<file path="config.mk">
export PLATFORM = asap7
export DESIGN_NAME = inst_buffer_flat
export DESIGN_NICKNAME = d
export VERILOG_FILES = /design/src/rtl/inst_buffer_pkg.sv /design/src/rtl/inst_buffer_if.sv /design/src/rtl/inst_buffer_ram.sv /design/src/rtl/inst_buffer.sv /design/src/flat_wrapper.sv
export SDC_FILE = /design/constraint.sdc
export NUM_CORES = 2
export LEC_CHECK = 0
export ABC_AREA = 1
export BUFFER_PORTS_ARGS = -buffer_cell BUFx4_ASAP7_75t_R
export CORE_ASPECT_RATIO = 1.1
export CORE_MARGIN = 2
export CORE_UTILIZATION = 45
export CORNER = BC
export CTS_BUF_LIST = BUFx8_ASAP7_75t_R BUFx16f_ASAP7_75t_R
export CTS_CLUSTER_DIAMETER = 30
export DETAILED_ROUTE_END_ITERATION = 12
export MAX_ROUTING_LAYER = M5
export PLACE_DENSITY = 0.61
export SYNTH_ARGS = -nofsm -noshare
export SYNTH_HDL_FRONTEND = slang
export SYNTH_SLANG_ARGS = --single-unit
</file>
<file path="constraint.sdc">
# times in ps, capacitances in fF
create_clock -name iCLOCK -period 405 [get_ports iCLOCK]
set_input_delay 20.25 -clock iCLOCK [delete_from_list [all_inputs] [get_ports iCLOCK]]
set_output_delay 20.25 -clock iCLOCK [all_outputs]
set_load 5 [all_outputs]
</file>
<file path="src/rtl/inst_buffer_pkg.sv">
// Shared types and constants for the 2-wide fetch-to-decode instruction buffer.
package inst_buffer_pkg;

  localparam int unsigned INST_W  = 32;
  localparam int unsigned FLAGS_W = 6;
  localparam int unsigned PC_W    = 32;
  localparam int unsigned ENTRY_W = INST_W + FLAGS_W + PC_W;

  // Slot1 always sits one instruction after slot0.
  localparam logic [PC_W-1:0] PC_INC = 32'h4;

  typedef struct packed {
    logic [INST_W-1:0]  inst;
    logic [FLAGS_W-1:0] flags;
    logic [PC_W-1:0]    pc;
  } entry_t;

endpackage

</file>
<file path="src/rtl/inst_buffer_if.sv">
// Fetch/decode side bundle of the instruction buffer; slave = buffer, master = environment.
interface inst_buffer_if #(parameter int unsigned P_DEPTH_N = 4);
  import inst_buffer_pkg::*;

  logic                 iEXCEPTION_EVENT;
  logic                 iEXCEPTION_INST_DISCARD;
  logic                 iPREVIOUS_0_INST_VALID;
  logic [FLAGS_W-1:0]   iPREVIOUS_0_MMU_FLAGS;
  logic [INST_W-1:0]    iPREVIOUS_0_INST;
  logic                 iPREVIOUS_1_INST_VALID;
  logic [FLAGS_W-1:0]   iPREVIOUS_1_MMU_FLAGS;
  logic [INST_W-1:0]    iPREVIOUS_1_INST;
  logic [PC_W-1:0]      iPREVIOUS_PC;
  logic                 oPREVIOUS_LOCK;
  logic                 oNEXT_0_INST_VALID;
  logic [FLAGS_W-1:0]   oNEXT_0_MMU_FLAGS;
  logic [INST_W-1:0]    oNEXT_0_INST;
  logic [PC_W-1:0]      oNEXT_0_PC;
  logic                 oNEXT_1_INST_VALID;
  logic [FLAGS_W-1:0]   oNEXT_1_MMU_FLAGS;
  logic [INST_W-1:0]    oNEXT_1_INST;
  logic [PC_W-1:0]      oNEXT_1_PC;
  logic                 iNEXT_LOCK;
  logic [P_DEPTH_N:0]   oCOUNT;

  modport slave (
    input  iEXCEPTION_EVENT, iEXCEPTION_INST_DISCARD,
           iPREVIOUS_0_INST_VALID, iPREVIOUS_0_MMU_FLAGS, iPREVIOUS_0_INST,
           iPREVIOUS_1_INST_VALID, iPREVIOUS_1_MMU_FLAGS, iPREVIOUS_1_INST,
           iPREVIOUS_PC, iNEXT_LOCK,
    output oPREVIOUS_LOCK,
           oNEXT_0_INST_VALID, oNEXT_0_MMU_FLAGS, oNEXT_0_INST, oNEXT_0_PC,
           oNEXT_1_INST_VALID, oNEXT_1_MMU_FLAGS, oNEXT_1_INST, oNEXT_1_PC,
           oCOUNT
  );

  modport master (
    output iEXCEPTION_EVENT, iEXCEPTION_INST_DISCARD,
           iPREVIOUS_0_INST_VALID, iPREVIOUS_0_MMU_FLAGS, iPREVIOUS_0_INST,
           iPREVIOUS_1_INST_VALID, iPREVIOUS_1_MMU_FLAGS, iPREVIOUS_1_INST,
           iPREVIOUS_PC, iNEXT_LOCK,
    input  oPREVIOUS_LOCK,
           oNEXT_0_INST_VALID, oNEXT_0_MMU_FLAGS, oNEXT_0_INST, oNEXT_0_PC,
           oNEXT_1_INST_VALID, oNEXT_1_MMU_FLAGS, oNEXT_1_INST, oNEXT_1_PC,
           oCOUNT
  );

endinterface

</file>
<file path="src/rtl/inst_buffer_ram.sv">
// Entry storage: two write ports on adjacent addresses, two asynchronous read ports.
module inst_buffer_ram
  import inst_buffer_pkg::*;
#(
  parameter int unsigned P_DEPTH   = 16,
  parameter int unsigned P_DEPTH_N = 4
) (
  input  logic                 clk,
  input  logic                 rst_n,
  input  logic                 we0,
  input  logic [P_DEPTH_N-1:0] waddr0,
  input  entry_t               wdata0,
  input  logic                 we1,
  input  logic [P_DEPTH_N-1:0] waddr1,
  input  entry_t               wdata1,
  input  logic [P_DEPTH_N-1:0] raddr0,
  output entry_t               rdata0,
  input  logic [P_DEPTH_N-1:0] raddr1,
  output entry_t               rdata1
);

  logic [ENTRY_W-1:0] mem [P_DEPTH];

  always_ff @(posedge clk or negedge rst_n) begin
    if (!rst_n) begin
      for (int unsigned i = 0; i < P_DEPTH; i++) mem[i] <= '0;
    end else begin
      if (we0) mem[waddr0] <= wdata0;
      if (we1) mem[waddr1] <= wdata1;
    end
  end

  assign rdata0 = entry_t'(mem[raddr0]);
  assign rdata1 = entry_t'(mem[raddr1]);

endmodule

</file>
<file path="src/rtl/inst_buffer.sv">
// 2-wide instruction queue between fetch and decode; flushed whole on an exception event.
module inst_buffer
  import inst_buffer_pkg::*;
#(
  parameter int unsigned P_DEPTH   = 16,
  parameter int unsigned P_DEPTH_N = 4
) (
  input  logic         iCLOCK,
  input  logic         inRESET,
  inst_buffer_if.slave bus
);

  localparam int unsigned          CNT_W      = P_DEPTH_N + 1;
  localparam logic [CNT_W-1:0]     LOCK_LEVEL = CNT_W'(P_DEPTH - 1);

  logic [P_DEPTH_N-1:0] wr_ptr, wr_ptr_nxt, rd_ptr, rd_ptr_nxt;
  logic [CNT_W-1:0]     count, count_nxt;
  logic [1:0]           wr_amt, rd_amt;
  logic                 lock, show0, show1;
  entry_t               wdata0, wdata1, rdata0, rdata1;

  // State register: pointers and occupancy.
  always_ff @(posedge iCLOCK or negedge inRESET) begin
    if (!inRESET) begin
      wr_ptr <= '0;
      rd_ptr <= '0;
      count  <= '0;
    end else begin
      wr_ptr <= wr_ptr_nxt;
      rd_ptr <= rd_ptr_nxt;
      count  <= count_nxt;
    end
  end

  // Lock only looks at registered occupancy, so a same-cycle read never frees room.
  always_comb begin
    lock   = (count >= LOCK_LEVEL);
    show0  = (count != '0) && !bus.iNEXT_LOCK && !bus.iEXCEPTION_EVENT;
    show1  = (count >= CNT_W'(2)) && !bus.iNEXT_LOCK && !bus.iEXCEPTION_EVENT;
    rd_amt = {1'b0, show0} + {1'b0, show1};
    wr_amt = 2'd0;
    if (!lock && !bus.iEXCEPTION_EVENT && !bus.iEXCEPTION_INST_DISCARD &&
        bus.iPREVIOUS_0_INST_VALID) begin
      wr_amt = bus.iPREVIOUS_1_INST_VALID ? 2'd2 : 2'd1;
    end

    wdata0 = '{inst: bus.iPREVIOUS_0_INST, flags: bus.iPREVIOUS_0_MMU_FLAGS,
               pc: bus.iPREVIOUS_PC};
    wdata1 = '{inst: bus.iPREVIOUS_1_INST, flags: bus.iPREVIOUS_1_MMU_FLAGS,
               pc: bus.iPREVIOUS_PC + PC_INC};

    wr_ptr_nxt = wr_ptr + P_DEPTH_N'(wr_amt);
    rd_ptr_nxt = rd_ptr + P_DEPTH_N'(rd_amt);
    count_nxt  = count + CNT_W'(wr_amt) - CNT_W'(rd_amt);
    if (bus.iEXCEPTION_EVENT) begin
      wr_ptr_nxt = '0;
      rd_ptr_nxt = '0;
      count_nxt  = '0;
    end
  end

  inst_buffer_ram #(
    .P_DEPTH   (P_DEPTH),
    .P_DEPTH_N (P_DEPTH_N)
  ) u_ram (
    .clk    (iCLOCK),
    .rst_n  (inRESET),
    .we0    (wr_amt != 2'd0),
    .waddr0 (wr_ptr),
    .wdata0 (wdata0),
    .we1    (wr_amt == 2'd2),
    .waddr1 (wr_ptr + P_DEPTH_N'(1)),
    .wdata1 (wdata1),
    .raddr0 (rd_ptr),
    .rdata0 (rdata0),
    .raddr1 (rd_ptr + P_DEPTH_N'(1)),
    .rdata1 (rdata1)
  );

  assign bus.oPREVIOUS_LOCK     = lock;
  assign bus.oNEXT_0_INST_VALID = show0;
  assign bus.oNEXT_0_MMU_FLAGS  = rdata0.flags;
  assign bus.oNEXT_0_INST       = rdata0.inst;
  assign bus.oNEXT_0_PC         = rdata0.pc;
  assign bus.oNEXT_1_INST_VALID = show1;
  assign bus.oNEXT_1_MMU_FLAGS  = rdata1.flags;
  assign bus.oNEXT_1_INST       = rdata1.inst;
  assign bus.oNEXT_1_PC         = rdata1.pc;
  assign bus.oCOUNT             = count;

endmodule
</file>
<file path="src/flat_wrapper.sv">
// flat-port wrapper written by rule: the top's interface ports become plain ports
module inst_buffer_flat import inst_buffer_pkg::*;
#(
  parameter int unsigned P_DEPTH   = 16,
  parameter int unsigned P_DEPTH_N = 4
)
  (iCLOCK, inRESET, bus_iEXCEPTION_EVENT, bus_iEXCEPTION_INST_DISCARD, bus_iPREVIOUS_0_INST_VALID, bus_iPREVIOUS_0_MMU_FLAGS, bus_iPREVIOUS_0_INST, bus_iPREVIOUS_1_INST_VALID, bus_iPREVIOUS_1_MMU_FLAGS, bus_iPREVIOUS_1_INST, bus_iPREVIOUS_PC, bus_iNEXT_LOCK, bus_oPREVIOUS_LOCK, bus_oNEXT_0_INST_VALID, bus_oNEXT_0_MMU_FLAGS, bus_oNEXT_0_INST, bus_oNEXT_0_PC, bus_oNEXT_1_INST_VALID, bus_oNEXT_1_MMU_FLAGS, bus_oNEXT_1_INST, bus_oNEXT_1_PC, bus_oCOUNT);
  inst_buffer_if #(.P_DEPTH_N(P_DEPTH_N)) bus_i ();
  input  logic iCLOCK;
  input  logic inRESET;
  input wire logic [$bits(bus_i.iEXCEPTION_EVENT)-1:0] bus_iEXCEPTION_EVENT;
  input wire logic [$bits(bus_i.iEXCEPTION_INST_DISCARD)-1:0] bus_iEXCEPTION_INST_DISCARD;
  input wire logic [$bits(bus_i.iPREVIOUS_0_INST_VALID)-1:0] bus_iPREVIOUS_0_INST_VALID;
  input wire logic [$bits(bus_i.iPREVIOUS_0_MMU_FLAGS)-1:0] bus_iPREVIOUS_0_MMU_FLAGS;
  input wire logic [$bits(bus_i.iPREVIOUS_0_INST)-1:0] bus_iPREVIOUS_0_INST;
  input wire logic [$bits(bus_i.iPREVIOUS_1_INST_VALID)-1:0] bus_iPREVIOUS_1_INST_VALID;
  input wire logic [$bits(bus_i.iPREVIOUS_1_MMU_FLAGS)-1:0] bus_iPREVIOUS_1_MMU_FLAGS;
  input wire logic [$bits(bus_i.iPREVIOUS_1_INST)-1:0] bus_iPREVIOUS_1_INST;
  input wire logic [$bits(bus_i.iPREVIOUS_PC)-1:0] bus_iPREVIOUS_PC;
  input wire logic [$bits(bus_i.iNEXT_LOCK)-1:0] bus_iNEXT_LOCK;
  output wire logic [$bits(bus_i.oPREVIOUS_LOCK)-1:0] bus_oPREVIOUS_LOCK;
  output wire logic [$bits(bus_i.oNEXT_0_INST_VALID)-1:0] bus_oNEXT_0_INST_VALID;
  output wire logic [$bits(bus_i.oNEXT_0_MMU_FLAGS)-1:0] bus_oNEXT_0_MMU_FLAGS;
  output wire logic [$bits(bus_i.oNEXT_0_INST)-1:0] bus_oNEXT_0_INST;
  output wire logic [$bits(bus_i.oNEXT_0_PC)-1:0] bus_oNEXT_0_PC;
  output wire logic [$bits(bus_i.oNEXT_1_INST_VALID)-1:0] bus_oNEXT_1_INST_VALID;
  output wire logic [$bits(bus_i.oNEXT_1_MMU_FLAGS)-1:0] bus_oNEXT_1_MMU_FLAGS;
  output wire logic [$bits(bus_i.oNEXT_1_INST)-1:0] bus_oNEXT_1_INST;
  output wire logic [$bits(bus_i.oNEXT_1_PC)-1:0] bus_oNEXT_1_PC;
  output wire logic [$bits(bus_i.oCOUNT)-1:0] bus_oCOUNT;
  assign bus_i.iEXCEPTION_EVENT = bus_iEXCEPTION_EVENT;
  assign bus_i.iEXCEPTION_INST_DISCARD = bus_iEXCEPTION_INST_DISCARD;
  assign bus_i.iPREVIOUS_0_INST_VALID = bus_iPREVIOUS_0_INST_VALID;
  assign bus_i.iPREVIOUS_0_MMU_FLAGS = bus_iPREVIOUS_0_MMU_FLAGS;
  assign bus_i.iPREVIOUS_0_INST = bus_iPREVIOUS_0_INST;
  assign bus_i.iPREVIOUS_1_INST_VALID = bus_iPREVIOUS_1_INST_VALID;
  assign bus_i.iPREVIOUS_1_MMU_FLAGS = bus_iPREVIOUS_1_MMU_FLAGS;
  assign bus_i.iPREVIOUS_1_INST = bus_iPREVIOUS_1_INST;
  assign bus_i.iPREVIOUS_PC = bus_iPREVIOUS_PC;
  assign bus_i.iNEXT_LOCK = bus_iNEXT_LOCK;
  assign bus_oPREVIOUS_LOCK = bus_i.oPREVIOUS_LOCK;
  assign bus_oNEXT_0_INST_VALID = bus_i.oNEXT_0_INST_VALID;
  assign bus_oNEXT_0_MMU_FLAGS = bus_i.oNEXT_0_MMU_FLAGS;
  assign bus_oNEXT_0_INST = bus_i.oNEXT_0_INST;
  assign bus_oNEXT_0_PC = bus_i.oNEXT_0_PC;
  assign bus_oNEXT_1_INST_VALID = bus_i.oNEXT_1_INST_VALID;
  assign bus_oNEXT_1_MMU_FLAGS = bus_i.oNEXT_1_MMU_FLAGS;
  assign bus_oNEXT_1_INST = bus_i.oNEXT_1_INST;
  assign bus_oNEXT_1_PC = bus_i.oNEXT_1_PC;
  assign bus_oCOUNT = bus_i.oCOUNT;
  inst_buffer #(.P_DEPTH(P_DEPTH), .P_DEPTH_N(P_DEPTH_N)) u_core (.iCLOCK(iCLOCK), .inRESET(inRESET), .bus(bus_i));
endmodule
</file>
<file path="asap7_excerpts/config.mk">
# From asap7/config.mk (excerpt)
# The design's config.mk overrides what is set with ?=.
export DONT_USE_CELLS          = *x1p*_ASAP7* *xp*_ASAP7*
export DONT_USE_CELLS          += SDF* ICG*
export IO_PLACER_H             ?= M4
export IO_PLACER_V             ?= M5
export PLACE_DENSITY ?= 0.60
export MIN_ROUTING_LAYER       ?= M2
export MIN_CLK_ROUTING_LAYER   ?= M4
export MAX_ROUTING_LAYER       ?= M7
</file>
<file path="asap7_excerpts/tech.lef">
# From asap7/lef/asap7_tech_1x_201209.lef (excerpt)
LAYER M2
  TYPE ROUTING ;
  DIRECTION HORIZONTAL ;
  WIDTH 0.018 ;
  PITCH 0.045 0.036 ;
END M2
LAYER M3
  TYPE ROUTING ;
  DIRECTION VERTICAL ;
  PITCH 0.036 ;
  WIDTH 0.018 ;
END M3
LAYER M4
  TYPE ROUTING ;
  DIRECTION HORIZONTAL ;
  PITCH 0.048 ;
  WIDTH 0.024 ;
END M4
LAYER M5
  TYPE ROUTING ;
  DIRECTION VERTICAL ;
  PITCH 0.048 ;
  WIDTH 0.024 ;
END M5
LAYER M6
  TYPE ROUTING ;
  DIRECTION HORIZONTAL ;
  PITCH 0.064 ;
  WIDTH 0.032 ;
END M6
LAYER M7
  TYPE ROUTING ;
  DIRECTION VERTICAL ;
  PITCH 0.064 ;
  WIDTH 0.032 ;
  TYPE ROUTING ;
  DIRECTION VERTICAL ;
END M7
# From asap7/lef/asap7sc7p5t_28_R_1x_220121a.lef (excerpt)
SITE asap7sc7p5t
  CLASS CORE ;
  SIZE 0.054 BY 0.270 ;
END asap7sc7p5t
</file>
<file path="asap7_excerpts/setRC.tcl">
# From asap7/setRC.tcl (excerpt)
# kohm/um and fF/um, for estimates until the routed wires are extracted.
set_layer_rc -layer M2 -resistance 4.62311E-02 -capacitance 1.84542E-01
set_layer_rc -layer M3 -resistance 3.63251E-02 -capacitance 1.53955E-01
set_layer_rc -layer M4 -resistance 2.03083E-02 -capacitance 1.89434E-01
set_layer_rc -layer M5 -resistance 1.93005E-02 -capacitance 1.71593E-01
set_layer_rc -layer M6 -resistance 1.18619E-02 -capacitance 1.76146E-01
set_layer_rc -layer M7 -resistance 1.25311E-02 -capacitance 1.47030E-01
set_wire_rc -signal -resistance 3.23151E-02 -capacitance 1.73323E-01
set_wire_rc -clock -resistance 5.13971E-02 -capacitance 1.44549E-01
</file>
<file path="asap7_excerpts/cells.lib">
/* An excerpt, not the whole library; the values are those that the flow read. Cells: for some kinds
   of gate, the type with the most instances after synthesis. Some cells of the worst setup path
   after layout are included. Delay tables are given for some arcs of that path. Of an arc's
   conditions, only those that set its delay on the path are kept. All files have the units and
   conditions of the first. Other cells, attributes and tables are omitted. */
/* asap7/lib/NLDM/asap7sc7p5t_AO_RVT_FF_nldm_211120.lib.gz */
library (asap7sc7p5t_AO_RVT_FF_nldm_211120) {
  delay_model : table_lookup;
  capacitive_load_unit (1,ff);
  leakage_power_unit : "1pW";
  time_unit : "1ps";
  voltage_unit : "1V";
  nom_temperature : 0;
  nom_voltage : 0.77;
  operating_conditions (PVT_0P77V_0C) {
    process : 1;
    temperature : 0;
    voltage : 0.77;
  }
  cell (AO21x1_ASAP7_75t_R) {
    area : 0.08748;
    leakage_power () {
      value : 82.0151;
    }
    pin (Y) {
      direction : output;
      function : "(A1 * A2) + (B)";
    }
    pin (A1) {
      direction : input;
      capacitance : 0.620008;
      rise_capacitance : 0.620008;
      fall_capacitance : 0.611597;
    }
    pin (A2) {
      direction : input;
      capacitance : 0.634173;
      rise_capacitance : 0.634173;
      fall_capacitance : 0.634001;
    }
    pin (B) {
      direction : input;
      capacitance : 0.634463;
      rise_capacitance : 0.626818;
      fall_capacitance : 0.634463;
    }
  }
}
/* asap7/lib/NLDM/asap7sc7p5t_INVBUF_RVT_FF_nldm_220122.lib.gz */
library (asap7sc7p5t_INVBUF_RVT_FF_nldm_211120) {
  lu_table_template (delay_template_7x7_x1) {
    variable_1 : input_net_transition;
    variable_2 : total_output_net_capacitance;
  }
  cell (BUFx12f_ASAP7_75t_R) {
    area : 0.26244;
    pin (Y) {
      direction : output;
      function : "A";
      timing () {
        related_pin : "A";
        timing_sense : positive_unate;
        timing_type : combinational;
        cell_rise (delay_template_7x7_x1) {
          index_1 ("5, 10, 20, 40, 80, 160, 320");
          index_2 ("5.76, 11.52, 23.04, 46.08, 92.16, 184.32, 368.64");
          values ( \
            "11.7695, 13.6289, 16.8438, 22.693, 33.9706, 56.3319, 100.961", \
            "13.2901, 15.1454, 18.3575, 24.2125, 35.4957, 57.8589, 102.44", \
            "15.7783, 17.655, 20.8807, 26.7487, 38.0435, 60.4112, 105.031", \
            "19.1883, 21.0962, 24.3763, 30.2871, 41.639, 64.019, 108.627", \
            "23.5832, 25.5927, 28.9187, 34.8112, 46.1412, 68.6625, 113.301", \
            "29.0419, 31.2327, 34.75, 40.7354, 52.1633, 74.497, 118.995", \
            "35.1259, 37.5945, 41.4923, 47.8605, 59.261, 81.5759, 126.105" \
          );
        }
      }
    }
    pin (A) {
      direction : input;
      capacitance : 2.60175;
      rise_capacitance : 2.60175;
      fall_capacitance : 2.59691;
    }
  }
  cell (BUFx2_ASAP7_75t_R) {
    area : 0.0729;
    leakage_power () {
      value : 86.9786;
    }
    pin (Y) {
      direction : output;
      function : "A";
    }
    pin (A) {
      direction : input;
      capacitance : 0.577042;
      rise_capacitance : 0.577042;
      fall_capacitance : 0.576706;
    }
  }
  cell (INVx1_ASAP7_75t_R) {
    area : 0.04374;
    leakage_power () {
      value : 32.6162;
    }
    pin (Y) {
      direction : output;
      function : "!A";
    }
    pin (A) {
      direction : input;
      capacitance : 0.683716;
      rise_capacitance : 0.683678;
      fall_capacitance : 0.683716;
    }
  }
}
/* asap7/lib/NLDM/asap7sc7p5t_OA_RVT_FF_nldm_211120.lib.gz */
library (asap7sc7p5t_OA_RVT_FF_nldm_211120) {
  lu_table_template (delay_template_7x7_x1) {
    variable_1 : input_net_transition;
    variable_2 : total_output_net_capacitance;
  }
  cell (OA21x2_ASAP7_75t_R) {
    area : 0.10206;
    pin (Y) {
      direction : output;
      function : "(A1 * B) + (A2 * B)";
      timing () {
        related_pin : "B";
        timing_sense : positive_unate;
        timing_type : combinational;
        when : "(A1 * !A2)";
        cell_rise (delay_template_7x7_x1) {
          index_1 ("5, 10, 20, 40, 80, 160, 320");
          index_2 ("1.44, 2.88, 5.76, 11.52, 23.04, 46.08, 92.16");
          values ( \
            "16.2206, 18.7715, 23.1502, 31.1067, 46.4611, 76.8978, 137.659", \
            "17.1387, 19.688, 24.067, 32.0298, 47.3849, 77.8255, 138.587", \
            "18.9316, 21.4773, 25.8598, 33.8223, 49.1643, 79.6105, 140.368", \
            "21.713, 24.3251, 28.7729, 36.8195, 52.1936, 82.6403, 143.418", \
            "25.7161, 28.3808, 32.8934, 40.9589, 56.4464, 86.9932, 147.727", \
            "31.0501, 33.8855, 38.5195, 46.6284, 62.1785, 92.6434, 153.608", \
            "37.5161, 40.666, 45.6937, 54.1401, 69.7116, 100.244, 161.192" \
          );
        }
      }
    }
    pin (A1) {
      direction : input;
      capacitance : 0.618357;
      rise_capacitance : 0.61012;
      fall_capacitance : 0.618357;
    }
    pin (A2) {
      direction : input;
      capacitance : 0.64849;
      rise_capacitance : 0.64849;
      fall_capacitance : 0.648421;
    }
    pin (B) {
      direction : input;
      capacitance : 0.636321;
      rise_capacitance : 0.636321;
      fall_capacitance : 0.629252;
    }
  }
}
/* asap7/lib/NLDM/asap7sc7p5t_SIMPLE_RVT_FF_nldm_211120.lib.gz */
library (asap7sc7p5t_SIMPLE_RVT_FF_nldm_250407) {
  lu_table_template (delay_template_7x7) {
    variable_1 : input_net_transition;
    variable_2 : total_output_net_capacitance;
  }
  cell (NOR2x2_ASAP7_75t_R) {
    area : 0.1458;
    pin (Y) {
      direction : output;
      function : "(!A * !B)";
      timing () {
        related_pin : "B";
        timing_sense : negative_unate;
        timing_type : combinational;
        cell_fall (delay_template_7x7) {
          index_1 ("5, 10, 20, 40, 80, 160, 320");
          index_2 ("1.44, 2.88, 5.76, 11.52, 23.04, 46.08, 92.16");
          values ( \
            "5.86813, 7.70801, 11.1926, 17.9782, 31.4243, 58.2218, 111.784", \
            "7.20706, 9.18673, 12.7118, 19.545, 33.0224, 59.8424, 113.377", \
            "8.93499, 11.553, 15.7468, 22.679, 36.2024, 63.0602, 116.682", \
            "11.2469, 14.6501, 20.1329, 28.7236, 42.6161, 69.531, 123.135", \
            "14.3224, 18.793, 26.023, 37.358, 54.6758, 82.4575, 136.105", \
            "18.4472, 24.3319, 33.7411, 48.7668, 71.5415, 106.529, 162.142", \
            "23.7494, 31.6237, 44.0818, 63.6772, 93.9787, 140.067, 210.148" \
          );
        }
      }
    }
    pin (A) {
      direction : input;
      capacitance : 2.10831;
      rise_capacitance : 2.03878;
      fall_capacitance : 2.10831;
    }
    pin (B) {
      direction : input;
      capacitance : 2.22658;
      rise_capacitance : 2.22658;
      fall_capacitance : 2.22236;
    }
  }
}
/* asap7/lib/NLDM/asap7sc7p5t_SEQ_RVT_FF_nldm_220123.lib */
library (asap7sc7p5t_SEQ_RVT_FF_nldm_220123) {
  cell (DFFASRHQNx1_ASAP7_75t_R) {
    area : 0.37908;
    leakage_power () {
      value : 190.671;
    }
    pin (QN) {
      direction : output;
      function : "IQN";
    }
    pin (CLK) {
      direction : input;
      capacitance : 0.503152;
      rise_capacitance : 0.503152;
      fall_capacitance : 0.502958;
    }
    pin (D) {
      direction : input;
      capacitance : 0.623429;
      rise_capacitance : 0.623429;
      fall_capacitance : 0.620511;
    }
    pin (RESETN) {
      direction : input;
      capacitance : 0.802909;
      rise_capacitance : 0.802909;
      fall_capacitance : 0.800303;
    }
    pin (SETN) {
      direction : input;
      capacitance : 1.16446;
      rise_capacitance : 1.16211;
      fall_capacitance : 1.16446;
    }
    ff (IQN,IQNN) {
      clear : "!SETN";
      clocked_on : "CLK";
      next_state : "!D";
      preset : "!RESETN";
    }
  }
}
</file>
[Use of the excerpt's cells after synthesis]
Instances and area
  AO21x1: count 1251, total area 109.437 µm²
  INVx1: count 1173, total area 51.307 µm²
  DFFASRHQNx1: count 1133, total area 429.498 µm²
  BUFx2: count 898, total area 65.464 µm²
  OA21x2: count 408, total area 41.640 µm²
  NOR2x2: count 11, total area 1.604 µm²
  other types (36): count 4007, total area 447.431 µm²
  all cells: count 8881, total area 1146.382 µm²

[Slew, load and delay along the final worst setup path]
Extracted parasitics: loads include the wires, and delays are computed at the effective capacitance, not at the whole load.
Launch
  kind: register to output
  clock arrival at the launching flip-flop: 78.8 ps
Arc by arc
  DFFASRHQNx1: timing arc CLK to QN, edge in and out rise to rise, input wire delay 0.0 ps, slew at the input 14.4 ps, load capacitance 1.56 fF, cell delay 43.6 ps
  BUFx3: timing arc A to Y, edge in and out rise to rise, input wire delay 0.1 ps, slew at the input 19.1 ps, load capacitance 1.57 fF, cell delay 15.7 ps
  BUFx6f: timing arc A to Y, edge in and out rise to rise, input wire delay 0.2 ps, slew at the input 6.9 ps, load capacitance 12.39 fF, cell delay 16.4 ps
  BUFx3: timing arc A to Y, edge in and out rise to rise, input wire delay 1.0 ps, slew at the input 16.6 ps, load capacitance 1.63 fF, cell delay 15.1 ps
  BUFx6f: timing arc A to Y, edge in and out rise to rise, input wire delay 0.2 ps, slew at the input 6.9 ps, load capacitance 28.72 fF, cell delay 19.0 ps
  BUFx12f: timing arc A to Y, edge in and out rise to rise, input wire delay 4.9 ps, slew at the input 38.5 ps, load capacitance 63.94 fF, cell delay 20.6 ps
  NOR2x2: timing arc B to Y, edge in and out rise to fall, input wire delay 71.0 ps, slew at the input 224.0 ps, load capacitance 2.32 fF, cell delay 24.6 ps
  AO21x1: timing arc B to Y, edge in and out fall to fall, input wire delay 0.2 ps, slew at the input 35.5 ps, load capacitance 1.40 fF, cell delay 22.8 ps
  AOI22x1: timing arc A1 to Y, edge in and out fall to rise, input wire delay 0.2 ps, slew at the input 11.0 ps, load capacitance 0.75 fF, cell delay 10.8 ps
  OA21x2: timing arc B to Y, edge in and out rise to rise, input wire delay 0.1 ps, slew at the input 24.1 ps, load capacitance 0.63 fF, cell delay 18.1 ps
  AO221x1: timing arc B2 to Y, edge in and out rise to rise, input wire delay 0.0 ps, slew at the input 11.1 ps, load capacitance 1.19 fF, cell delay 19.5 ps
  NAND2x1: timing arc A to Y, edge in and out rise to fall, input wire delay 0.1 ps, slew at the input 15.2 ps, load capacitance 1.19 fF, cell delay 8.2 ps
  BUFx4: timing arc A to Y, edge in and out fall to fall, input wire delay 0.2 ps, slew at the input 10.4 ps, load capacitance 5.23 fF, cell delay 22.5 ps
End of the path
  arrival time: 414.2 ps
  data required time: 384.8 ps
  slack: -29.5 ps

==> out/metrics.yaml <==
synth_area_um2: 1150
design_area_um2: 1270
drt-total-wl_mm: 47.2
root_buffer: "BUFx16f"
synth_most_common_cell: "AO21x1"
start_util_pct: 45.3
core-area_um2: 2530
fillers: 13500
synth.distinct_cells: 42
wl_per_cell_um: 4.39
clk_pin_slew_ps: 14
min_path_type: "in2reg"
dp.cells: 10100
fmax_ghz: 2.30
rrSetupSlack_ps: -1
finalHoldViolations: 0
finalPower_mw: 12.6
grt_pass1_vias: 87000
cts.path.max_buffers: 3
fin_ws_ps: -29.5
setup_violations: 36
placed_cell_area_um2: 1200
antenna_cells: 0
tightest_slew_ps: 326
num_rows: 195
synth_common_cells: "AO21x1 (1251), INVx1 (1173), DFFASRHQNx1 (1133), BUFx2 (898), AO221x1 (708)"
swShare_pct: 40.7
r2r-start: "u_core.bus.oCOUNT[2]$_DFF_PN0_"
htree_num_levels: 3
grt_max_degree: 101
ir_drop_uv: 6640
critPathCaptureType: "output port"
reg2reg_depth: 11
power.share.clock_pct: 26.9
boundaryPins: 263
postSynthAreaPerCell_um2: 0.129
fin_crit_ps: 434
yosysTopAreaCell: "DFFASRHQNx1"
p_switching_mw: 5.14
violations: "slew limit, setup timing"
cts_made_buffers: 67
dp_slack_ps: 19.0
synthToLayoutAreaGrowth_pct: 11.1
die_x_um: 52.1
cp.arrival_ps: 414
synth.area.top_cells: "DFFASRHQNx1 (37%), AO21x1 (9.5%), AO221x1 (9.0%), BUFx2 (5.7%), INVx1 (4.5%)"
drc: 0
hpwl_mm: 27.3
routabilityCongestion: 0.687
synth_cells: 8881
setup-tns-final_ps: -390
cts_tree: "built"
dr.pass1.iters: 8
overflow: 0
seqPwrFrac_pct: 29.5
die_h_um: 56.9
cp_max_fo: 52
die_area_um2: 2970
cp-start-kind: "flop"
rsz0062_at_grt: "true"
yosysWarnings: 1
clock_sinks: 1133
synthFlopType: "DFFASRHQNx1"
comb_power_share_pct: 43.6
status: "finished, violations left"
synth-seq-cells: 1133
cap_violations: 0
nets: 10300
grtUsageTotal_pct: 23.4
min_path_cells: 5
synth_seq_area_share_pct: 37.5
skew_ps: 8.37
min_from: "bus_iPREVIOUS_0_INST[20]"
powerDensity_nw_per_um2: 9920
power_leakage_nw: 738
port_buffers: 262
num_vias: 108000
detail-route-antenna-nets: 0
max-slew-margin-rel_pct: -1.90
synth_top_area_share_pct: 37.5
worstSetupPathType: "reg2out"
p_int_mw: 7.49
final_max_slew_viol_count: 32
drive_gt1_share_pct: 22.7
via_per_inst: 10.0
min_to: "u_core.u_ram.mem[688]$_DFF_PN0_"
ys_async_sr_fraction_pct: 100
final_cells: 10800
period_share_pct: 107
first_iter_violations: 4530
grt_pass1_wl_mm: 63.3
r2r_end: "u_core.u_ram.mem[971]$_DFF_PN0_"
clock_latency_ps: 77
critPathRequiredTime_ps: 385
cell usage in the layout (no fill, tap or decap), types with 222 or more instances in the layout:
master          n
AND3x1        501
AO21x1       1251
AO221x1       708
AO32x1        391
BUFx2         516
BUFx4         255
DFFASRHQNx1  1133
INVx1        1167
NAND2x1       452
NOR2x1        541
OA211x2       287
OA21x2        408
OAI21x1       222
TIEHIx1      1133
routing by layer:
metal  vias to the layer above  track usage (%)  wire length [µm]
M1                       33200                -                 -
M2                       60200             40.1             13600
M3                       13200             38.8             23600
M4                        1256             4.80              8310
M5                           0             3.64              1700
M6                           0                -                 0
M7                           -                -                 0
state kept, by name, indices dropped and copies added, names as in the netlist:
name and count:
u_core.rd_ptr 4, u_core.wr_ptr 4, u_core.u_ram.mem 1120, u_core.bus.oCOUNT 5
per-stage QoR:
step,hold slack [ps],utilization (%)
after floorplan,3.35,-
after global placement,36.5,47.4
after detailed placement,37.0,47.4
after CTS,0.0288,50.1
after global routing,11.3,50.3
final,18.2,50.3
logic make-up after synthesis:
kind of cell	count (synthesis)	synth area share (%)
buffers and inverters	2167	10.9
and+or+nand+nor	1817	14.1
xor gates and xnor gates	25	0.350
AOI/OAI and AO/OA	3735	37.1
adders and majority gates	3	0.0534
other	1	0.00382
DFF	1133	37.5
critical path, stage by stage (launching register included):
cell and delay [ps]:
DFFASRHQNx1 44, BUFx3 16, BUFx6f 16, BUFx3 15, BUFx6f 19, BUFx12f 21
NOR2x2 25, AO21x1 23, AOI22x1 11, OA21x2 18, AO221x1 20, NAND2x1 8
BUFx4 22
how the worst max path moves through the flow:
stage	from	slack [ps]	to	depth (start not counted)
after CTS	u_core.rd_ptr[1]$_DFF_PN0_	0.5	bus_oNEXT_0_INST[10]	11
after detailed placement	u_core.bus.oCOUNT[2]$_DFF_PN0_	19	u_core.bus.oCOUNT[3]$_DFF_PN0_	12
after floorplan	u_core.bus.oCOUNT[1]$_DFF_PN0_	39	u_core.bus.oCOUNT[3]$_DFF_PN0_	15
after global routing	u_core.rd_ptr[1]$_DFF_PN0_	-41	bus_oNEXT_1_INST[17]	12
after global placement	u_core.bus.oCOUNT[2]$_DFF_PN0_	19	u_core.bus.oCOUNT[3]$_DFF_PN0_	12
final	u_core.rd_ptr[1]$_DFF_PN0_	-29	bus_oNEXT_1_INST[17]	12
power groups by stage:
stage | clock [mW] | sequential, mW | combinational [mW]
4_1_cts | 3.36 | 3.72 | 5.37
2_1_floorplan | 0 | 3.73 | 3.94
3_3_place_gp | 0 | 3.79 | 5.23
6_report | 3.40 | 3.73 | 5.50
5_1_grt | 3.48 | 3.74 | 5.64
3_5_place_dp | 0 | 3.79 | 5.24
repair_timing:
item,CTS,global route
gates cloned,3,6
hold buffers,516,0
endpoints found under the setup margin,138,91
hold endpoints to repair,1413,0
setup buffers,8,19
pin swaps,11,41
gates resized for setup,33,71
area by class of cell:
type	count	area (µm²)	area share (%)
timing repair inverter	1	0.0583	0.00458
multi-input combinational	5580	594	46.6
sequential	1133	429	33.7
inverter	1198	53.5	4.21
timing repair buffer	1115	106	8.29
tap	488	14.2	1.12
tie	1133	49.6	3.89
clock buffer	80	24.1	1.89
clock inverter	34	2.92	0.229
No activity file was read; power rests on OpenSTA's default activity.
